Note: the PDK is modified. The flow below ran on IHP SG13G2 with a modified .lib file, in which the cells' delays, pin capacitances and power were randomly rescaled. The results are therefore not those of the original IHP SG13G2. The other PDK files (.lef, .gds, wire RC) are unchanged.

--- src/rtl/mag_seq_if.sv ---
// Handshake and operand/result bundle for the nibble-serial magnitude comparator.
// The master side drives a request and the slave side (mag_seq) returns busy/ack and the result.
interface mag_seq_if #(
  parameter int NIBBLES = 8
);
  localparam int W = 4 * NIBBLES;

  logic         start;
  logic         signed_cmp;
  logic [W-1:0] a;
  logic [W-1:0] b;
  logic         clr;
  logic         busy;
  logic         ack;
  logic         gt;
  logic         eq;
  logic         lt;

  modport master (
    output start, signed_cmp, a, b, clr,
    input  busy, ack, gt, eq, lt
  );

  modport slave (
    input  start, signed_cmp, a, b, clr,
    output busy, ack, gt, eq, lt
  );
endinterface

--- src/rtl/mag_seq.sv ---
// Nibble-serial magnitude comparator: one 4-bit slice per clock, LSB nibble first,
// with unsigned and two's-complement modes; one result per NIBBLES+1 cycles back-to-back.
module mag_seq #(
  parameter int NIBBLES = 8
) (
  input  logic      sys_clk,
  input  logic      resetl,
  mag_seq_if.slave  bus
);
  localparam int W    = 4 * NIBBLES;
  localparam int IDXW = (NIBBLES > 1) ? $clog2(NIBBLES) : 1;

  typedef enum logic [1:0] {
    S_IDLE,
    S_RUN,
    S_DONE
  } state_t;

  state_t            r_state;
  state_t            w_next;
  logic [IDXW-1:0]   r_idx;
  logic [W-1:0]      r_a;
  logic [W-1:0]      r_b;
  logic              r_g;
  logic              r_e;
  logic              r_l;
  logic              r_gt;
  logic              r_eq;
  logic              r_lt;

  logic              w_accept;
  logic              w_last;
  logic              w_ng;
  logic              w_ne;
  logic              w_nl;
  logic [3:0]        w_na;
  logic [3:0]        w_nb;
  logic [W-1:0]      w_flip;

  // Flipping the sign bit maps two's-complement onto offset binary, so one unsigned slice serves both modes
  assign w_flip = {bus.signed_cmp, {(W-1){1'b0}}};

  always_ff @(posedge sys_clk or negedge resetl) begin
    if (!resetl) begin
      r_state <= S_IDLE;
    end else begin
      r_state <= w_next;
    end
  end

  always_comb begin
    w_next   = r_state;
    w_accept = 1'b0;
    w_last   = (r_idx == IDXW'(NIBBLES - 1));
    w_na     = r_a[3:0];
    w_nb     = r_b[3:0];
    w_ng     = r_g;
    w_ne     = r_e;
    w_nl     = r_l;

    // Higher nibbles arrive later, so a non-equal slice simply overwrites the history
    if (w_na > w_nb) begin
      w_ng = 1'b1;
      w_ne = 1'b0;
      w_nl = 1'b0;
    end else if (w_na < w_nb) begin
      w_ng = 1'b0;
      w_ne = 1'b0;
      w_nl = 1'b1;
    end

    if (bus.clr) begin
      w_next = S_IDLE;
    end else begin
      case (r_state)
        S_IDLE: begin
          if (bus.start) begin
            w_next   = S_RUN;
            w_accept = 1'b1;
          end
        end
        S_RUN: begin
          if (w_last) begin
            w_next = S_DONE;
          end
        end
        S_DONE: begin
          if (bus.start) begin
            w_next   = S_RUN;
            w_accept = 1'b1;
          end else begin
            w_next = S_IDLE;
          end
        end
        default: begin
          w_next = S_IDLE;
        end
      endcase
    end
  end

  always_ff @(posedge sys_clk or negedge resetl) begin
    if (!resetl) begin
      r_idx <= '0;
      r_a   <= '0;
      r_b   <= '0;
      r_g   <= 1'b0;
      r_e   <= 1'b0;
      r_l   <= 1'b0;
      r_gt  <= 1'b0;
      r_eq  <= 1'b0;
      r_lt  <= 1'b0;
    end else if (bus.clr) begin
      r_idx <= '0;
    end else if (w_accept) begin
      r_a   <= bus.a ^ w_flip;
      r_b   <= bus.b ^ w_flip;
      r_g   <= 1'b0;
      r_e   <= 1'b1;
      r_l   <= 1'b0;
      r_idx <= '0;
    end else if (r_state == S_RUN) begin
      r_a <= {4'b0000, r_a[W-1:4]};
      r_b <= {4'b0000, r_b[W-1:4]};
      r_g <= w_ng;
      r_e <= w_ne;
      r_l <= w_nl;
      if (w_last) begin
        r_gt <= w_ng;
        r_eq <= w_ne;
        r_lt <= w_nl;
      end else begin
        r_idx <= r_idx + IDXW'(1);
      end
    end
  end

  assign bus.busy = (r_state == S_RUN);
  assign bus.ack  = (r_state == S_DONE);
  assign bus.gt   = r_gt;
  assign bus.eq   = r_eq;
  assign bus.lt   = r_lt;
endmodule

--- src/flat_wrapper.sv ---
// flat-port wrapper written by rule: the top's interface ports become plain ports
module mag_seq_flat 
#(
  parameter int NIBBLES = 8
)
  (sys_clk, resetl, bus_start, bus_signed_cmp, bus_a, bus_b, bus_clr, bus_busy, bus_ack, bus_gt, bus_eq, bus_lt);
  mag_seq_if #(.NIBBLES(NIBBLES)) bus_i ();
  input  logic sys_clk;
  input  logic resetl;
  input wire logic [$bits(bus_i.start)-1:0] bus_start;
  input wire logic [$bits(bus_i.signed_cmp)-1:0] bus_signed_cmp;
  input wire logic [$bits(bus_i.a)-1:0] bus_a;
  input wire logic [$bits(bus_i.b)-1:0] bus_b;
  input wire logic [$bits(bus_i.clr)-1:0] bus_clr;
  output wire logic [$bits(bus_i.busy)-1:0] bus_busy;
  output wire logic [$bits(bus_i.ack)-1:0] bus_ack;
  output wire logic [$bits(bus_i.gt)-1:0] bus_gt;
  output wire logic [$bits(bus_i.eq)-1:0] bus_eq;
  output wire logic [$bits(bus_i.lt)-1:0] bus_lt;
  assign bus_i.start = bus_start;
  assign bus_i.signed_cmp = bus_signed_cmp;
  assign bus_i.a = bus_a;
  assign bus_i.b = bus_b;
  assign bus_i.clr = bus_clr;
  assign bus_busy = bus_i.busy;
  assign bus_ack = bus_i.ack;
  assign bus_gt = bus_i.gt;
  assign bus_eq = bus_i.eq;
  assign bus_lt = bus_i.lt;
  mag_seq #(.NIBBLES(NIBBLES)) u_core (.sys_clk(sys_clk), .resetl(resetl), .bus(bus_i));
endmodule
--- config.mk ---
export PLATFORM = ihp-sg13g2
export DESIGN_NAME = mag_seq_flat
export DESIGN_NICKNAME = d
export VERILOG_FILES = /design/src/rtl/mag_seq_if.sv /design/src/rtl/mag_seq.sv /design/src/flat_wrapper.sv
export SDC_FILE = /design/constraint.sdc
export NUM_CORES = 1
export LEC_CHECK = 0
export BUFFER_PORTS_ARGS = -buffer_cell sg13g2_buf_4
export CORE_UTILIZATION = 55
export CTS_CLUSTER_DIAMETER = 30
export CTS_CLUSTER_SIZE = 8
export DETAILED_ROUTE_END_ITERATION = 10
export LIB_FILES = /design/modified/sg13g2_stdcell_typ_1p20V_25C.lib
export PLACE_DENSITY = 0.82
export SKIP_CTS_REPAIR_TIMING = 1
export SLEW_MARGIN = 20
export SYNTH_ARGS = -nofsm -noshare
export SYNTH_HDL_FRONTEND = slang
export SYNTH_SLANG_ARGS = --single-unit
export TNS_END_PERCENT = 100
--- constraint.sdc ---
create_clock -name sys_clk -period 0.8 [get_ports sys_clk]
set_input_delay 0.08 -clock sys_clk [delete_from_list [all_inputs] [get_ports sys_clk]]
set_output_delay 0.08 -clock sys_clk [all_outputs]
set_load 0.01 [all_outputs]
--- ihp-sg13g2_excerpts/config.mk ---
# Excerpt of ihp-sg13g2/config.mk
# A value set with ?= is a default, which the design's own settings replace.
export DONT_USE_CELLS += \
sg13g2_lgcp_1 \
sg13g2_sighold \
sg13g2_slgcp_1 \
sg13g2_dfrbp_2
export MIN_ROUTING_LAYER    ?= Metal2
export MAX_ROUTING_LAYER    ?= Metal5
--- ihp-sg13g2_excerpts/tech.lef ---
# Excerpt of ihp-sg13g2/lef/sg13g2_tech.lef
LAYER Metal2
  TYPE ROUTING ;
  DIRECTION VERTICAL ;
  PITCH 0.48 ;
  WIDTH 0.20 ;
END Metal2
LAYER Metal3
  TYPE ROUTING ;
  DIRECTION HORIZONTAL ;
  PITCH 0.42 ;
  WIDTH 0.20 ;
END Metal3
LAYER Metal4
  TYPE ROUTING ;
  DIRECTION VERTICAL ;
  PITCH 0.48 ;
  WIDTH 0.20 ;
END Metal4
LAYER Metal5
  TYPE ROUTING ;
  DIRECTION HORIZONTAL ;
  PITCH 0.42 ;
  WIDTH 0.20 ;
END Metal5
# Excerpt of ihp-sg13g2/lef/sg13g2_stdcell.lef
SITE CoreSite
  CLASS CORE ;
  SIZE 0.48 BY 3.78 ;
END CoreSite
--- ihp-sg13g2_excerpts/setRC.tcl ---
# Excerpt of ihp-sg13g2/setRC.tcl
# Resistance in kohm and capacitance in pF, per um of wire. Final timing uses extracted values instead.
set_layer_rc -layer Metal2 -resistance 2.53519E-03 -capacitance 1.69121E-04
set_layer_rc -layer Metal3 -resistance 1.54329E-03 -capacitance 1.82832E-04
set_layer_rc -layer Metal4 -resistance 6.31424E-04 -capacitance 1.66454E-04
set_layer_rc -layer Metal5 -resistance 6.84051E-04 -capacitance 8.57431E-05
set_wire_rc -signal -resistance 2.07259E-03 -capacitance 1.73072E-04
set_wire_rc -clock -resistance 2.48603E-03 -capacitance 1.44812E-04
--- ihp-sg13g2_excerpts/modified/cells.lib ---
/* modified .lib: these are not the original PDK's values */
/* Excerpt of the modified library that the flow read. It holds, for a selection of cell families,
   the type with the most instances after synthesis of run 1. Some cells of the worst setup path
   after layout of run 1 are included. Some of that path's arcs have their delay table, with only
   the index points near the path's slews and loads. Where several tables fit an arc's edges, the
   slowest sets its delay; tables that set no delay on this path are left out. Further tables are
   examples, with their first few index points only. Everything else is left out. */
/* /design/modified/sg13g2_stdcell_typ_1p20V_25C.lib (modified) */
library (sg13g2_stdcell_typ_1p20V_25C) {
  delay_model : table_lookup;
  capacitive_load_unit (1,pf);
  leakage_power_unit : "1pW";
  time_unit : "1ns";
  voltage_unit : "1V";
  nom_voltage : 1.2;
  power_lut_template (POWER_7x7ds1) {
    variable_1 : input_transition_time;
    variable_2 : total_output_net_capacitance;
  }
  lu_table_template (TIMING_DELAY_7x7ds1) {
    variable_1 : input_net_transition;
    variable_2 : total_output_net_capacitance;
  }
  power_lut_template (passive_POWER_7x1ds1) {
    variable_1 : input_transition_time;
  }
  cell (sg13g2_a21o_1) {
    area : 12.7008;
    pin (X) {
      direction : "output";
      function : "((A1*A2)+B1)";
      max_capacitance : 0.3;
      timing () {
        related_pin : "A2";
        timing_sense : positive_unate;
        timing_type : combinational;
        when : "!B1";
        cell_fall (TIMING_DELAY_7x7ds1) {
          index_1 ("0.0966, 0.174");
          index_2 ("0.001, 0.0234");
          values ( \
            "0.0909448, 0.13589", \
            "0.105952, 0.151846" \
          );
        }
      }
    }
    pin (A1) {
      direction : "input";
      capacitance : 0.00182078;
      rise_capacitance : 0.00181569;
      fall_capacitance : 0.00182588;
    }
    pin (A2) {
      direction : "input";
      capacitance : 0.00188092;
      rise_capacitance : 0.00191043;
      fall_capacitance : 0.0018514;
    }
    pin (B1) {
      direction : "input";
      capacitance : 0.00176319;
      rise_capacitance : 0.00180629;
      fall_capacitance : 0.0017201;
    }
  }
  cell (sg13g2_a22oi_1) {
    area : 10.8486;
    cell_leakage_power : 158.306;
    pin (Y) {
      direction : "output";
      function : "!((A1*A2)+(B1*B2))";
      max_capacitance : 0.3;
      timing () {
        related_pin : "B2";
        timing_sense : negative_unate;
        timing_type : combinational;
        when : "(A1 * !A2)";
        cell_rise (TIMING_DELAY_7x7ds1) {
          index_1 ("0.0186, 0.0966");
          index_2 ("0.001, 0.0234, 0.039");
          values ( \
            "0.033725, 0.125091, 0.187223", \
            "0.0529356, 0.149491, 0.211863" \
          );
        }
      }
    }
    pin (A1) {
      direction : "input";
      capacitance : 0.00207942;
      rise_capacitance : 0.00206398;
      fall_capacitance : 0.00209486;
    }
    pin (A2) {
      direction : "input";
      capacitance : 0.00207411;
      rise_capacitance : 0.00210853;
      fall_capacitance : 0.0020397;
    }
    pin (B1) {
      direction : "input";
      capacitance : 0.00203537;
      rise_capacitance : 0.00212728;
      fall_capacitance : 0.00194347;
    }
    pin (B2) {
      direction : "input";
      capacitance : 0.00202031;
      rise_capacitance : 0.00206279;
      fall_capacitance : 0.00197784;
    }
  }
  cell (sg13g2_and2_1) {
    area : 9.072;
    cell_leakage_power : 158.251;
    pin (X) {
      direction : "output";
      function : "(A*B)";
      max_capacitance : 0.3;
      timing () {
        related_pin : "A";
        timing_sense : positive_unate;
        timing_type : combinational;
        cell_rise (TIMING_DELAY_7x7ds1) {
          index_1 ("0.0186, 0.0966, 0.174");
          index_2 ("0.001, 0.0234, 0.039");
          values ( \
            "0.0563529, 0.11482, 0.151967", \
            "0.0837141, 0.143008, 0.180091", \
            "0.101669, 0.161666, 0.198941" \
          );
        }
      }
    }
    pin (A) {
      direction : "input";
      capacitance : 0.00185607;
      rise_capacitance : 0.00185739;
      fall_capacitance : 0.00185474;
    }
    pin (B) {
      direction : "input";
      capacitance : 0.00185137;
      rise_capacitance : 0.00189033;
      fall_capacitance : 0.0018124;
    }
  }
  cell (sg13g2_buf_1) {
    area : 7.2576;
    cell_leakage_power : 156.65;
    pin (X) {
      direction : "output";
      function : "A";
      max_capacitance : 0.3;
      timing () {
        related_pin : "A";
        timing_sense : positive_unate;
        timing_type : combinational;
        cell_rise (TIMING_DELAY_7x7ds1) {
          index_1 ("0.0186, 0.0966");
          index_2 ("0.001, 0.0234, 0.039");
          values ( \
            "0.0318086, 0.0738016, 0.10169", \
            "0.0531036, 0.0955059, 0.12344" \
          );
        }
      }
    }
    pin (A) {
      direction : "input";
      capacitance : 0.00228602;
      rise_capacitance : 0.00231566;
      fall_capacitance : 0.00225639;
    }
  }
  cell (sg13g2_dfrbpq_1) {
    area : 48.9888;
    cell_leakage_power : 755.564;
    pin (Q) {
      direction : "output";
      function : "IQ";
      max_capacitance : 0.3;
      timing () {
        related_pin : "CLK";
        timing_sense : non_unate;
        timing_type : rising_edge;
        cell_rise (TIMING_DELAY_7x7ds1) {
          index_1 ("0.0186, 0.0966, 0.174");
          index_2 ("0.001, 0.0234, 0.039");
          values ( \
            "0.134428, 0.190538, 0.22779", \
            "0.166739, 0.223344, 0.260695", \
            "0.188815, 0.245315, 0.282657" \
          );
        }
      }
    }
    pin (CLK) {
      direction : "input";
      capacitance : 0.00243732;
      rise_capacitance : 0.00261303;
      fall_capacitance : 0.00223232;
      internal_power () {
        rise_power (passive_POWER_7x1ds1) {
          index_1 ("0.0186, 0.0966, 0.174");
          values ( \
            "0.0163493, 0.0157775, 0.0158166" \
          );
        }
      }
    }
    pin (D) {
      direction : "input";
      capacitance : 0.00124927;
      rise_capacitance : 0.00124039;
      fall_capacitance : 0.00125815;
    }
    pin (RESET_B) {
      direction : "input";
      capacitance : 0.00447626;
      rise_capacitance : 0.004485;
      fall_capacitance : 0.00446897;
    }
    ff (IQ,IQN) {
      clear : "RESET_B'";
      clocked_on : "CLK";
      next_state : "D";
    }
  }
  cell (sg13g2_inv_1) {
    area : 5.4432;
    cell_leakage_power : 69.3035;
    pin (Y) {
      direction : "output";
      function : "!(A)";
      max_capacitance : 0.3;
      timing () {
        related_pin : "A";
        timing_sense : negative_unate;
        timing_type : combinational;
        cell_rise (TIMING_DELAY_7x7ds1) {
          index_1 ("0.0186, 0.0966, 0.174");
          index_2 ("0.001, 0.0234, 0.039");
          values ( \
            "0.0195365, 0.0806521, 0.12173", \
            "0.0378417, 0.12101, 0.163725", \
            "0.0469863, 0.152978, 0.200675" \
          );
        }
      }
    }
    pin (A) {
      direction : "input";
      capacitance : 0.00249468;
      rise_capacitance : 0.0025397;
      fall_capacitance : 0.00244967;
    }
  }
  cell (sg13g2_mux2_1) {
    area : 18.144;
    cell_leakage_power : 335.021;
    pin (X) {
      direction : "output";
      function : "(!S*A0)+(S*A1)";
      max_capacitance : 0.3;
      timing () {
        related_pin : "A0";
        timing_sense : positive_unate;
        timing_type : combinational;
        cell_rise (TIMING_DELAY_7x7ds1) {
          index_1 ("0.0186, 0.0966, 0.174");
          index_2 ("0.001, 0.0234, 0.039");
          values ( \
            "0.0458799, 0.0868911, 0.112669", \
            "0.0665036, 0.107708, 0.133542", \
            "0.0805379, 0.122261, 0.148178" \
          );
        }
      }
      internal_power () {
        related_pin : "S";
        rise_power (POWER_7x7ds1) {
          index_1 ("0.0186, 0.0966");
          index_2 ("0.001, 0.0234, 0.039");
          values ( \
            "0.0110737, 0.011538, 0.0115715", \
            "0.0109622, 0.011403, 0.0114743" \
          );
        }
      }
    }
    pin (A0) {
      direction : "input";
      capacitance : 0.00228005;
      rise_capacitance : 0.00231487;
      fall_capacitance : 0.00224523;
    }
    pin (A1) {
      direction : "input";
      capacitance : 0.00236538;
      rise_capacitance : 0.00240006;
      fall_capacitance : 0.0023307;
    }
    pin (S) {
      direction : "input";
      capacitance : 0.00414125;
      rise_capacitance : 0.0041792;
      fall_capacitance : 0.0041033;
    }
  }
  cell (sg13g2_nand2_1) {
    area : 7.2576;
    cell_leakage_power : 74.746;
    pin (Y) {
      direction : "output";
      function : "!(A*B)";
      max_capacitance : 0.3;
      internal_power () {
        related_pin : "B";
        rise_power (POWER_7x7ds1) {
          index_1 ("0.0186, 0.0966");
          index_2 ("0.001, 0.0234");
          values ( \
            "0.00187979, 0.00202197", \
            "0.00173278, 0.00189078" \
          );
        }
      }
    }
    pin (A) {
      direction : "input";
      capacitance : 0.00225103;
      rise_capacitance : 0.00228356;
      fall_capacitance : 0.00221849;
    }
    pin (B) {
      direction : "input";
      capacitance : 0.00232293;
      rise_capacitance : 0.0024149;
      fall_capacitance : 0.00223096;
    }
  }
  cell (sg13g2_nand2b_1) {
    area : 9.072;
    pin (Y) {
      direction : "output";
      function : "!(!A_N*B)";
      max_capacitance : 0.3;
      timing () {
        related_pin : "B";
        timing_sense : negative_unate;
        timing_type : combinational;
        cell_fall (TIMING_DELAY_7x7ds1) {
          index_1 ("0.0186, 0.0966");
          index_2 ("0.001, 0.0234");
          values ( \
            "0.0355841, 0.124556", \
            "0.057499, 0.157888" \
          );
        }
      }
    }
    pin (A_N) {
      direction : "input";
      capacitance : 0.0017489;
      rise_capacitance : 0.00177224;
      fall_capacitance : 0.00172556;
    }
    pin (B) {
      direction : "input";
      capacitance : 0.00235979;
      rise_capacitance : 0.00245209;
      fall_capacitance : 0.00226749;
    }
  }
  cell (sg13g2_nand4_1) {
    area : 10.8864;
    pin (Y) {
      direction : "output";
      function : "!(A*B*C*D)";
      max_capacitance : 0.3;
      timing () {
        related_pin : "D";
        timing_sense : negative_unate;
        timing_type : combinational;
        cell_fall (TIMING_DELAY_7x7ds1) {
          index_1 ("0.0186, 0.0966");
          index_2 ("0.001, 0.0234, 0.039");
          values ( \
            "0.0779789, 0.245237, 0.360433", \
            "0.102266, 0.272586, 0.388121" \
          );
        }
      }
    }
    pin (A) {
      direction : "input";
      capacitance : 0.0022394;
      rise_capacitance : 0.00226393;
      fall_capacitance : 0.00221487;
    }
    pin (B) {
      direction : "input";
      capacitance : 0.00234807;
      rise_capacitance : 0.00242344;
      fall_capacitance : 0.00227268;
    }
    pin (C) {
      direction : "input";
      capacitance : 0.00236267;
      rise_capacitance : 0.00244797;
      fall_capacitance : 0.00227738;
    }
    pin (D) {
      direction : "input";
      capacitance : 0.00233949;
      rise_capacitance : 0.00243459;
      fall_capacitance : 0.00224439;
    }
  }
  cell (sg13g2_nor2b_1) {
    area : 9.072;
    cell_leakage_power : 164.125;
    pin (Y) {
      direction : "output";
      function : "!(A+!B_N)";
      max_capacitance : 0.3;
      timing () {
        related_pin : "A";
        timing_sense : negative_unate;
        timing_type : combinational;
        cell_rise (TIMING_DELAY_7x7ds1) {
          index_1 ("0.0186, 0.0966");
          index_2 ("0.001, 0.0234");
          values ( \
            "0.0211932, 0.100853", \
            "0.0349525, 0.122016" \
          );
        }
      }
    }
    pin (A) {
      direction : "input";
      capacitance : 0.00216338;
      rise_capacitance : 0.00221806;
      fall_capacitance : 0.00210869;
    }
    pin (B_N) {
      direction : "input";
      capacitance : 0.00167679;
      rise_capacitance : 0.00169914;
      fall_capacitance : 0.00165445;
    }
  }
  cell (sg13g2_o21ai_1) {
    area : 9.072;
    cell_leakage_power : 129.173;
    pin (Y) {
      direction : "output";
      function : "!((A1+A2)*B1)";
      max_capacitance : 0.3;
      timing () {
        related_pin : "A2";
        timing_sense : negative_unate;
        timing_type : combinational;
        cell_rise (TIMING_DELAY_7x7ds1) {
          index_1 ("0.0186, 0.0966, 0.174");
          index_2 ("0.001, 0.0234, 0.039");
          values ( \
            "0.0450325, 0.1666, 0.249277", \
            "0.067681, 0.194034, 0.276981", \
            "0.0835773, 0.220832, 0.304117" \
          );
        }
      }
    }
    pin (A1) {
      direction : "input";
      capacitance : 0.00333783;
      rise_capacitance : 0.00342954;
      fall_capacitance : 0.00324613;
    }
    pin (A2) {
      direction : "input";
      capacitance : 0.00330719;
      rise_capacitance : 0.00349226;
      fall_capacitance : 0.00312212;
    }
    pin (B1) {
      direction : "input";
      capacitance : 0.00317753;
      rise_capacitance : 0.00326662;
      fall_capacitance : 0.00308844;
    }
  }
  cell (sg13g2_or2_1) {
    area : 9.072;
    cell_leakage_power : 116.044;
    pin (X) {
      direction : "output";
      function : "(A+B)";
      max_capacitance : 0.3;
      timing () {
        related_pin : "A";
        timing_sense : positive_unate;
        timing_type : combinational;
        cell_rise (TIMING_DELAY_7x7ds1) {
          index_1 ("0.0186, 0.0966");
          index_2 ("0.001, 0.0234, 0.039");
          values ( \
            "0.0496027, 0.10766, 0.145881", \
            "0.0823068, 0.140825, 0.179092" \
          );
        }
      }
    }
    pin (A) {
      direction : "input";
      capacitance : 0.00182687;
      rise_capacitance : 0.00181988;
      fall_capacitance : 0.00183386;
    }
    pin (B) {
      direction : "input";
      capacitance : 0.00169987;
      rise_capacitance : 0.00173823;
      fall_capacitance : 0.0016615;
    }
  }
  cell (sg13g2_xor2_1) {
    area : 14.5152;
    cell_leakage_power : 219.932;
    pin (X) {
      direction : "output";
      function : "(A^B)";
      max_capacitance : 0.3;
      timing () {
        related_pin : "A";
        timing_sense : non_unate;
        timing_type : combinational;
        cell_rise (TIMING_DELAY_7x7ds1) {
          index_1 ("0.0186, 0.0966, 0.174");
          index_2 ("0.001, 0.0234");
          values ( \
            "0.0369975, 0.12012", \
            "0.0550239, 0.140973", \
            "0.0660555, 0.158527" \
          );
        }
      }
    }
    pin (A) {
      direction : "input";
      capacitance : 0.00568782;
      rise_capacitance : 0.00575551;
      fall_capacitance : 0.00562011;
    }
    pin (B) {
      direction : "input";
      capacitance : 0.00508425;
      rise_capacitance : 0.0051646;
      fall_capacitance : 0.00500391;
    }
  }
}
(results with the modified .lib)
Cells and area after synthesis of run 1, for the excerpt's cell types

Cells by type:

| cell type        | number | area of all instances (um2) |
|---|---|---|
| dfrbpq_1         | 75     | 3,674.2 |
| nand2_1          | 67     | 486.3 |
| mux2_1           | 50     | 907.2 |
| a22oi_1          | 42     | 455.6 |
| buf_1            | 15     | 108.9 |
| inv_1            | 14     | 76.2 |
| o21ai_1          | 8      | 72.6 |
| nand2b_1         | 7      | 63.5 |
| xor2_1           | 6      | 87.1 |
| nor2b_1          | 6      | 54.4 |
| a21o_1           | 2      | 25.4 |
| and2_1           | 2      | 18.1 |
| nand4_1          | 1      | 10.9 |
| or2_1            | 1      | 9.1 |
| other types (12) | 24     | 248.6 |
| all cells        | 320    | 6,298.0 |

Worst setup path after layout of run 1, arc by arc

Loads are pin plus wire capacitance. Wire resistance can move a delay away from a plain table lookup.

Path type: reg2reg
Launch clock arrival: 0.1976 ns

Arc by arc:

| cell type | arc      | edges        | wire delay to the input (ns) | input transition (ns) | fanout | output load (pF) | cell delay (ns) | arrival at the output (ns) |
|---|---|---|---|---|---|---|---|---|
| dfrbpq_1  | CLK -> Q | rise -> rise | 0.0000                       | 0.0179                | 3      | 0.0159           | 0.1713          | 0.3689 |
| nand2b_1  | B -> Y   | rise -> fall | 0.0003                       | 0.0624                | 3      | 0.0102           | 0.0872          | 0.4563 |
| a22oi_1   | B2 -> Y  | fall -> rise | 0.0001                       | 0.0692                | 1      | 0.0034           | 0.0565          | 0.5129 |
| nand4_1   | D -> Y   | rise -> fall | 0.0000                       | 0.0471                | 2      | 0.0089           | 0.1465          | 0.6594 |
| a21o_1    | A2 -> X  | fall -> fall | 0.0001                       | 0.1249                | 2      | 0.0121           | 0.1188          | 0.7783 |
| o21ai_1   | A2 -> Y  | fall -> rise | 0.0002                       | 0.0372                | 1      | 0.0044           | 0.0688          | 0.8473 |

Arrival: 0.8474 ns
Required time: 0.8862 ns
Slack: 0.0388 ns

(results with the modified .lib)
==> metrics.yaml, run 1 <==
floorplan:
  num_rows: 27
  die_x_um: 142.0
  fp.dieH_um: 142.0
  start_util_pct: 57.92
  dieArea_sq_mm: 0.02017
  nWellTaps: 0
  io_pins: 74
  core_sq_mm: 0.01088
worst_hold_path:
  min_path_type: "input port to flop"
  holdPathStages: 2
routing:
  metal2_length_um: 8105
  vias: 2859
  drc: 0
  wl_metal4_um: 674
  dr.pass1.iters: 4
  totalWireLength_um: 13170
  drt.antenna.violating_nets: 0
  drtIter0Drc: 178
  wl_metal3_um: 4365
  routedWlPerCell_um: 27.97
  vias_per_cell: 6.070
setup_path:
  crit_required_ns: 0.89
  arrival_ns: 0.85
  critical_path_class: "flop to flop"
  crit_fanout: 3
  r2r_cells: 5
  end_kind: "flop"
  worst_setup_path_start_kind: "flop"
synth:
  ys_top_cells_by_area: "dfrbpq_1, mux2_1, nand2_1, a22oi_1, buf_1"
  synthCells: 320
  synth-seq-cells: 75
  yosys.area.top_type_share_pct: 58.34
  yosys.cell_count.top_type: "dfrbpq_1"
  synth_warnings: 1
  synthTopCellsByCount: "dfrbpq_1, nand2_1, mux2_1"
  syn_area_sq_mm: 0.006300
  synth_flop_cell: "dfrbpq_1"
  synth_nets: 389
  post_synth.cell_area_avg_sq_um: 19.69
  synth_cell_types: 26
  yosys.area.top_type: "dfrbpq_1"
  synth_seq_area_share_pct: 58.34
sta:
  fmaxAchievable_mhz: 1314
  hold_viol_final: 0
  period_share_pct: 95.14
  fin_crit_ns: 0.7612
  final_max_slew_viol_count: 0
  fin_setup_tns_ns: 0
  drv_fanout: 1
  holdWs_ns: 0.007348
  setup_viol: 0
  clock_skew_ns: 0.004564
  worst_pin_slew_ns: 0.2276
  slew_headroom_pct: 90.92
layout:
  layout-drive-gt1-share_pct: 23.99
  diodes: 0
  fin_util_pct: 78.09
  syn_to_final_growth_pct: 34.82
  nNetsFinal: 537
global_routing:
  grt_usage_pct: 8.429
  grt_max_degree: 17
  grt_first_pass_wirelength_um: 18650
  grt_pass1_vias: 2843
  grt_overflow: 0
  antenna_found_initial: 0
cts:
  cts_tree: "built"
  clock_path_buffers: 2
  clkTransAtPathRegs_ns: 0.02
  clkSinkCount: 75
  insertion_delay_ns: 0.20
  numCtsBuffers: 17
  clockRootBuffer: "buf_4"
  htree_levels: 4
place:
  place_congestion: 0.5025
  io_buffers: 73
  dp_hpwl_um: 9222
run_status:
  violations: "fanout limit"
  status: "complete, but fails checks"
power:
  ir_drop_mv: 14.21
  powerDensity_mw_per_mm2: 1786
  p_total_w: 0.01517
  p_leak_nw: 278.5
job:
  cap_violations: 0
[layout make-up]
type                    instances  area, sq um
clock inverters                 5        27.22
flip-flops and latches         75         3674
multi-input cells             211         2375
clock buffers                  17        391.9
inverters                      15        87.09
fillers                       413         2382
repair buffers                148         1938
[worst max-delay path, stage by stage, from the launching register on]
cell and delay (ns):
dfrbpq_1 0.17, nand2b_1 0.09, a22oi_1 0.06, nand4_1 0.15
a21o_1 0.12, o21ai_1 0.07
[cells in the final DEF (no fill, tap or decap), types with 2 or more instances in the layout]
cell type,count
buf_4,78
dfrbpq_1,75
nand2_1,67
mux2_1,50
a22oi_1,42
buf_1,31
dlygate4sd3_1,26
inv_1,19
buf_8,19
buf_2,11
o21ai_1,8
nand2b_1,7
nor2b_1,6
a21oi_1,6
xor2_1,6
nand3_1,4
nor2_1,3
nand2_2,2
a21o_1,2
[per-layer routing]
| metal | track usage, % | up-vias | share of wire [%] |
|---|---|---|---|
| Metal5 | 0 | - | 0.20 |
| Metal2 | 24.57 | 1291 | 62 |
| Metal3 | 10.60 | 92 | 33 |
| Metal4 | 0.2307 | 2 | 5.1 |
| Metal1 | - | 1474 | - |
[metrics by stage]
step           std cells  cell area [sq um]  worst slack (ns)
5_1_grt              471               8493          -0.02246
4_1_cts              443               8050          -0.01533
6_report             471               8493           0.03884
3_5_place_dp         421               7631           0.01516
2_1_floorplan        320               6300           0.09027
3_3_place_gp         421               7631           0.07522
[worst paths after layout]
path	startpoint	endpoint	slack [ns]
worst max-delay path	u_core.r_b[0]$_DFFE_PN0P_	u_core.r_l$_DFFE_PN0P_	0.04
worst min-delay path	bus_a[5]	u_core.r_a[5]$_DFFE_PN0P_	0.007
worst max register to register	u_core.r_b[0]$_DFFE_PN0P_	u_core.r_l$_DFFE_PN0P_	0.04
worst min register to register	u_core.r_b[30]$_DFFE_PN0P_	u_core.r_b[30]$_DFFE_PN0P_	0.24
max in group asynchronous	resetl	u_core.r_a[15]$_DFFE_PN0P_	0.51
min in group asynchronous	resetl	u_core.r_b[24]$_DFFE_PN0P_	0.03
[kinds of logic after synthesis]
kind of cell           share of synthesized area, %
AO/OA/AOI/OAI                                 9.655
AND/OR/NAND/NOR                               12.22
XOR/XNOR                                      1.383
buffers and inverters                         4.004
multiplexers                                  14.40
flip-flops                                    58.34
[flip-flops by register name, indices dropped and copies added (netlist names)]
signal	cells
u_core.r_state	2
u_core.r_l	1
u_core.bus.gt	1
u_core.bus.lt	1
u_core.r_a	32
u_core.r_idx	3
u_core.bus.eq	1
u_core.r_g	1
u_core.r_e	1
u_core.r_b	32
[power breakdown]
part           switching, W  internal [W]  total (W)
combinational      0.000648       0.00142    0.00207
clock              0.000917       0.00242    0.00334
sequential         0.000367       0.00939    0.00976
Power figures use the tool's default switching activity.
==> run 2: changes to the inputs <==
Settings changed: CAP_MARGIN from default to 20, GPL_TIMING_DRIVEN from default to 0.
(results with the modified .lib)
==> run 2 against run 1 <==
Highest routed layer unchanged. Combinational power up 6%. Utilization rose by 1.2 points. Global-route usage grew 0.23 points. Clock power about the same. Critical path depth grew 4. Power rose by 1.0%. The run ends with fanout limit, setup timing unresolved. Largest cell class unchanged.
==> metrics.yaml, run 2 (synthesis gave the netlist of run 1 again) <==
setup_path:
  max_stage_delay_ns: 0.16
  r2r-end: "u_core.bus.eq$_DFFE_PN0P_"
  crit_top_cell: "buf_8"
  arrival_ns: 0.97
  crit_path_cell_trace: "nor2b_2 -> buf_8 -> nand2_2 -> buf_8 -> buf_16 -> or2_1 -> inv_4 -> nand3_1 -> o21ai_1"
  cp_slowest_cell: "dfrbpq_2"
  rrSetupSlack_ns: -0.08
  worst_setup_path_start_kind: "flop"
  r2r_cells: 9
  crit_required_ns: 0.89
  crit_fanout: 5
  end_kind: "flop"
  critical_path_class: "flop to flop"
  timing.rr.start: "u_core.r_state[0]$_DFFE_PN0P_"
floorplan:
  io_pins: 74
  die_x_um: 142.0
  core_sq_mm: 0.01088
  start_util_pct: 57.92
  dieArea_sq_mm: 0.02017
  nWellTaps: 0
  num_rows: 27
  fp.dieH_um: 142.0
run_status:
  status: "complete, but fails checks"
  violations: "fanout limit, setup timing"
worst_hold_path:
  worstHoldStart: "bus_b[10]"
  whs_endpoint: "u_core.r_b[10]$_DFFE_PN0P_"
  min_path_type: "input port to flop"
  holdPathStages: 3
sta:
  drv_fanout: 1
  worst_pin_slew_ns: 0.1888
  fin_ws_ns: -0.07811
  fmaxAchievable_mhz: 1139
  final_max_slew_viol_count: 0
  period_share_pct: 109.8
  grt_setup_unrepaired: "yes"
  hold_viol_final: 0
  clock_skew_ns: 0.003145
  fin_crit_ns: 0.8781
  setup_viol: 8
  holdWs_ns: 0.01669
  slew_headroom_pct: 92.47
layout:
  reg.largest.list: "u_core.r_a x32, u_core.r_b x32, u_core.r_idx x3"
  fin_util_pct: 79.31
  multi_input_area_sq_mm: 0.002384
  layout-drive-gt1-share_pct: 24.74
  final_cell_mix: "buf_4, dfrbpq_1, nand2_1"
  syn_to_final_growth_pct: 36.92
  ff_latch_area_sq_mm: 0.003678
  nNetsFinal: 543
  final_cells: 477
  diodes: 0
  mostFrequentLayoutCell: "buf_4"
  fillers: 380
power:
  intPower_w: 0.01330
  ir_drop_mv: 23.26
  clkPwrFrac_pct: 22.0
  pwr-share-seq_pct: 63.8
  p_sw_share_pct: 13.18
  powerDensity_mw_per_mm2: 1776
  p_leak_nw: 279.2
  comb_power_share_pct: 14.3
  p_switching_w: 0.002019
global_routing:
  antenna_found_initial: 0
  grt_usage_pct: 8.661
  grt_overflow: 0
  grt_max_degree: 17
  grt_first_pass_wirelength_um: 19330
  grt_pass1_vias: 2888
cts:
  insertion_delay_ns: 0.20
  clock_path_buffers: 2
  cts_tree: "built"
  htree_levels: 4
  clkSinkCount: 75
  numCtsBuffers: 17
  clkTransAtPathRegs_ns: 0.02
  clockRootBuffer: "buf_4"
routing:
  routedWlPerCell_um: 29.56
  drtIter0Drc: 210
  totalWireLength_um: 14100
  drt.antenna.violating_nets: 0
  vias_per_cell: 6.199
  drc: 0
  dr.pass1.iters: 4
  vias: 2957
place:
  dp_cells: 423
  place_congestion: 0.4974
  dp_hpwl_um: 9685
  io_buffers: 73
job:
  cap_violations: 0
-- run 2: area by class of cell --
class,instances,share of cell area (%)
buffer,18,2.061
timing repair buffer,136,21.79
clock inverter,5,0.3155
sequential,75,42.64
multi-input combinational,211,27.64
clock buffer,17,4.544
inverter,15,1.010
-- run 2: worst max-delay path: cells and delay by family (launching register included) --
kind | cells | cell delay (ns)
buf+inv | 4 | 0.18
compound gates | 1 | 0.06
flops | 1 | 0.16
simple gates | 4 | 0.35
-- run 2: per-stage QoR --
step	setup TNS [ns]	instance area, sq um	setup WS, ns	total power (W)
after floorplan	0	6300	0.09027	0.01088
after global placement	0	7359	0.02317	0.01142
after detailed placement	-9.859	7577	-0.2380	0.01162
after CTS	-10.40	7996	-0.2671	0.01496
after global routing	-2.082	8626	-0.1031	0.01573
final	-0.1010	8626	-0.07811	0.01532
-- run 2: per-layer routing --
metal   routed length (um)  vias up  GRT usage (%)
Metal5                  20        -              0
Metal4                 711        3        0.02307
Metal3                5253      107          12.66
Metal2                8114     1358          23.17
Metal1                   -     1489              -
-- run 2: worst max-delay path by stage --
stage / startpoint / end / slack, ns / cells past startpoint
global route: u_core.r_state[0]$_DFFE_PN0P_ / u_core.bus.eq$_DFFE_PN0P_ / -0.10 / 9
finish: u_core.r_state[0]$_DFFE_PN0P_ / u_core.bus.eq$_DFFE_PN0P_ / -0.08 / 9
global placement: u_core.r_state[0]$_DFFE_PN0P_ / u_core.r_a[27]$_DFFE_PN0P_ / 0.02 / 7
detailed placement: u_core.r_state[0]$_DFFE_PN0P_ / u_core.r_a[19]$_DFFE_PN0P_ / -0.24 / 10
CTS: u_core.r_state[0]$_DFFE_PN0P_ / u_core.bus.eq$_DFFE_PN0P_ / -0.27 / 10
floorplan: u_core.r_state[0]$_DFFE_PN0P_ / u_core.bus.eq$_DFFE_PN0P_ / 0.09 / 8
-- run 2: power by group through the flow --
stage                     clock network, W  logic [W]  registers, W
after floorplan                          0    0.00125       0.00963
after global placement                   0    0.00169       0.00973
after detailed placement                 0    0.00184       0.00978
after CTS                          0.00335    0.00187       0.00974
after global routing               0.00354    0.00235       0.00984
final                              0.00336    0.00219       0.00977
==> run 3: changes to the inputs <==
--- a/config.mk
+++ b/config.mk
@@ -16,5 +16,5 @@
 export PLACE_DENSITY = 0.82
 export SKIP_CTS_REPAIR_TIMING = 1
-export SLEW_MARGIN = 20
+export SLEW_MARGIN = 40
 export SYNTH_ARGS = -nofsm -noshare
 export SYNTH_HDL_FRONTEND = slang
==> constraint.sdc (replaced) <==
create_clock -name sys_clk -period 0.8 [get_ports sys_clk]
set_input_delay 0.04 -clock sys_clk [delete_from_list [all_inputs] [get_ports sys_clk]]
set_output_delay 0.04 -clock sys_clk [all_outputs]
set_load 0.01 [all_outputs]
(results with the modified .lib)
==> run 3 against run 2 <==
The flow still finishes with violations (fanout limit, setup timing). Die area did not move. Design area is 7.2% higher. Sequential power up 0.4%. Via count increased by 15%. Utilization grew 5.7 points. Global-route usage stayed put. Critical path depth shrank 1. Non-clock buffer count increased by 38. Critical path type unchanged. Critical endpoint is now u_core.r_b[24]$_DFFE_PN0P_. Largest cell class unchanged. Largest power group unchanged.
==> metrics.yaml, run 3 (synthesis gave the netlist of run 1 again) <==
layout:
  nNetsFinal: 581
  layout-drive-gt1-share_pct: 22.91
  final_cells: 515
  mostFrequentLayoutCell: "buf_4"
  final_area_sq_mm: 0.009246
  syn_to_final_growth_pct: 46.77
  diodes: 0
  final_cell_mix: "buf_4, dfrbpq_1, nand2_1"
  fin_util_pct: 85.02
  reg.largest.list: "u_core.r_a x32, u_core.r_b x32, u_core.r_idx x3"
sta:
  fmaxAchievable_mhz: 1117
  grt_setup_unrepaired: "yes"
  worst_pin_slew_ns: 0.1814
  fin_crit_ns: 0.8950
  fin_ws_ns: -0.09502
  slew_headroom_pct: 92.77
  drv_fanout: 1
  setup_viol: 34
  hold_viol_final: 0
  clock_skew_ns: 0.003580
  final_max_slew_viol_count: 0
  period_share_pct: 111.9
global_routing:
  grt_pass1_vias: 2888
  grt_max_degree: 17
  antenna_found_initial: 0
  grt_first_pass_wirelength_um: 19330
  grt_usage_pct: 8.661
  grt_overflow: 0
setup_path:
  crit_top_cell: "buf_1"
  path_buf_inv: 4
  critical-path-top-delay-family: "buffers and inverters"
  crit_required_ns: 0.89
  cp_slowest_cell: "dfrbpq_2"
  crit_fanout: 8
  crit_path_cell_trace: "buf_1 -> nor2b_1 -> o21ai_1 -> buf_1 -> buf_1 -> buf_1 -> nand2_1 -> nand2_1"
  critical_path_class: "flop to flop"
  max_stage_delay_ns: 0.16
  end_kind: "flop"
  arrival_ns: 0.99
  worst_setup_path_start_kind: "flop"
place:
  place_congestion: 0.4974
  io_buffers: 73
  dp_hpwl_um: 9685
  dp_cells: 423
  postPlaceCellArea_sq_mm: 0.007577
floorplan:
  num_rows: 27
  dieArea_sq_mm: 0.02017
  core_sq_mm: 0.01088
  io_pins: 74
  start_util_pct: 57.92
  fp.dieH_um: 142.0
  die_x_um: 142.0
  nWellTaps: 0
power:
  p_leak_nw: 267.4
  ir_drop_mv: 28.96
  intPower_w: 0.01346
  p_total_w: 0.01563
  clkPwrFrac_pct: 21.6
  powerDensity_mw_per_mm2: 1690
  p_switching_w: 0.002165
  p_sw_share_pct: 13.85
  comb_power_share_pct: 15.6
  pwr-share-seq_pct: 62.8
cts:
  htree_levels: 4
  cts_tree: "built"
  clockRootBuffer: "buf_4"
  clock_path_buffers: 2
  insertion_delay_ns: 0.20
  clkTransAtPathRegs_ns: 0.02
  clkSinkCount: 75
  numCtsBuffers: 17
routing:
  vias_per_cell: 6.600
  drc: 0
  vias: 3399
  wl_metal4_um: 1511
  wl_metal3_um: 6028
  routed.top_layer: "Metal5"
  metal2_length_um: 8881
  drt.antenna.violating_nets: 0
  dr.pass1.iters: 5
  totalWireLength_um: 16480
  routedWlPerCell_um: 32.00
  drtIter0Drc: 311
run_status:
  violations: "fanout limit, setup timing"
  status: "complete, but fails checks"
worst_hold_path:
  min_path_type: "input port to flop"
job:
  cap_violations: 0
## run 3: changes by cell type in the layout (fill, tap and decap cells not counted)
cell           previous run  this run
dlygate4sd3_1            25        63
## run 3: layer usage
metal   vias to the layer above  track usage [%]
Metal5                        -                0
Metal4                        5          0.02307
Metal3                      201            12.66
Metal2                     1626            23.17
Metal1                     1567                -
## run 3: layout make-up
type                            instances  area [sq um]
Buffer                                 18         177.8
Clock buffer                           17         391.9
Clock inverter                          5         27.22
Fill cell                             304          1629
Inverter                               15         87.09
Multi-Input combinational cell        211          2384
Sequential cell                        75          3678
Timing Repair Buffer                  174          2500
## run 3: power groups by stage
stage	clock, W	sequential (W)	combinational [W]
after floorplan	0	0.00963	0.00125
after global placement	0	0.00973	0.00169
after detailed placement	0	0.00978	0.00184
after CTS	0.00335	0.00974	0.00187
after global routing	0.00356	0.00988	0.00260
final	0.00338	0.00981	0.00243
## run 3: worst paths after layout
path / start / endpoint / slack [ns] / depth (start not counted)
worst min-delay path: bus_signed_cmp / u_core.r_a[31]$_DFFE_PN0P_ / 0.01 / 4
worst max register to register: u_core.r_state[0]$_DFFE_PN0P_ / u_core.r_b[24]$_DFFE_PN0P_ / -0.1 / 8
worst max-delay path: u_core.r_state[0]$_DFFE_PN0P_ / u_core.r_b[24]$_DFFE_PN0P_ / -0.1 / 8
max in group asynchronous: resetl / u_core.r_a[31]$_DFFE_PN0P_ / 0.35 / 4
worst min register to register: u_core.r_a[30]$_DFFE_PN0P_ / u_core.r_a[30]$_DFFE_PN0P_ / 0.24 / 2
min in group asynchronous: resetl / u_core.r_state[0]$_DFFE_PN0P_ / 0.12 / 2
## run 3: worst min-delay path: cells and delay by family
family / cells / cell delay, ns
AOI/OAI and AO/OA: 1 / 0.04
buffers and inverters: 2 / 0.07
xor gates and xnor gates: 1 / 0.03
## run 3: stage by stage
stage	setup TNS [ns]	hold slack (ns)	setup slack, ns
floorplan	0	0.1234	0.09027
global placement	0	0.1633	0.02317
detailed placement	-9.859	0.1639	-0.2380
CTS	-10.40	-0.04822	-0.2671
global route	-3.103	-0.0008117	-0.1403
finish	-0.6689	0.009909	-0.09502
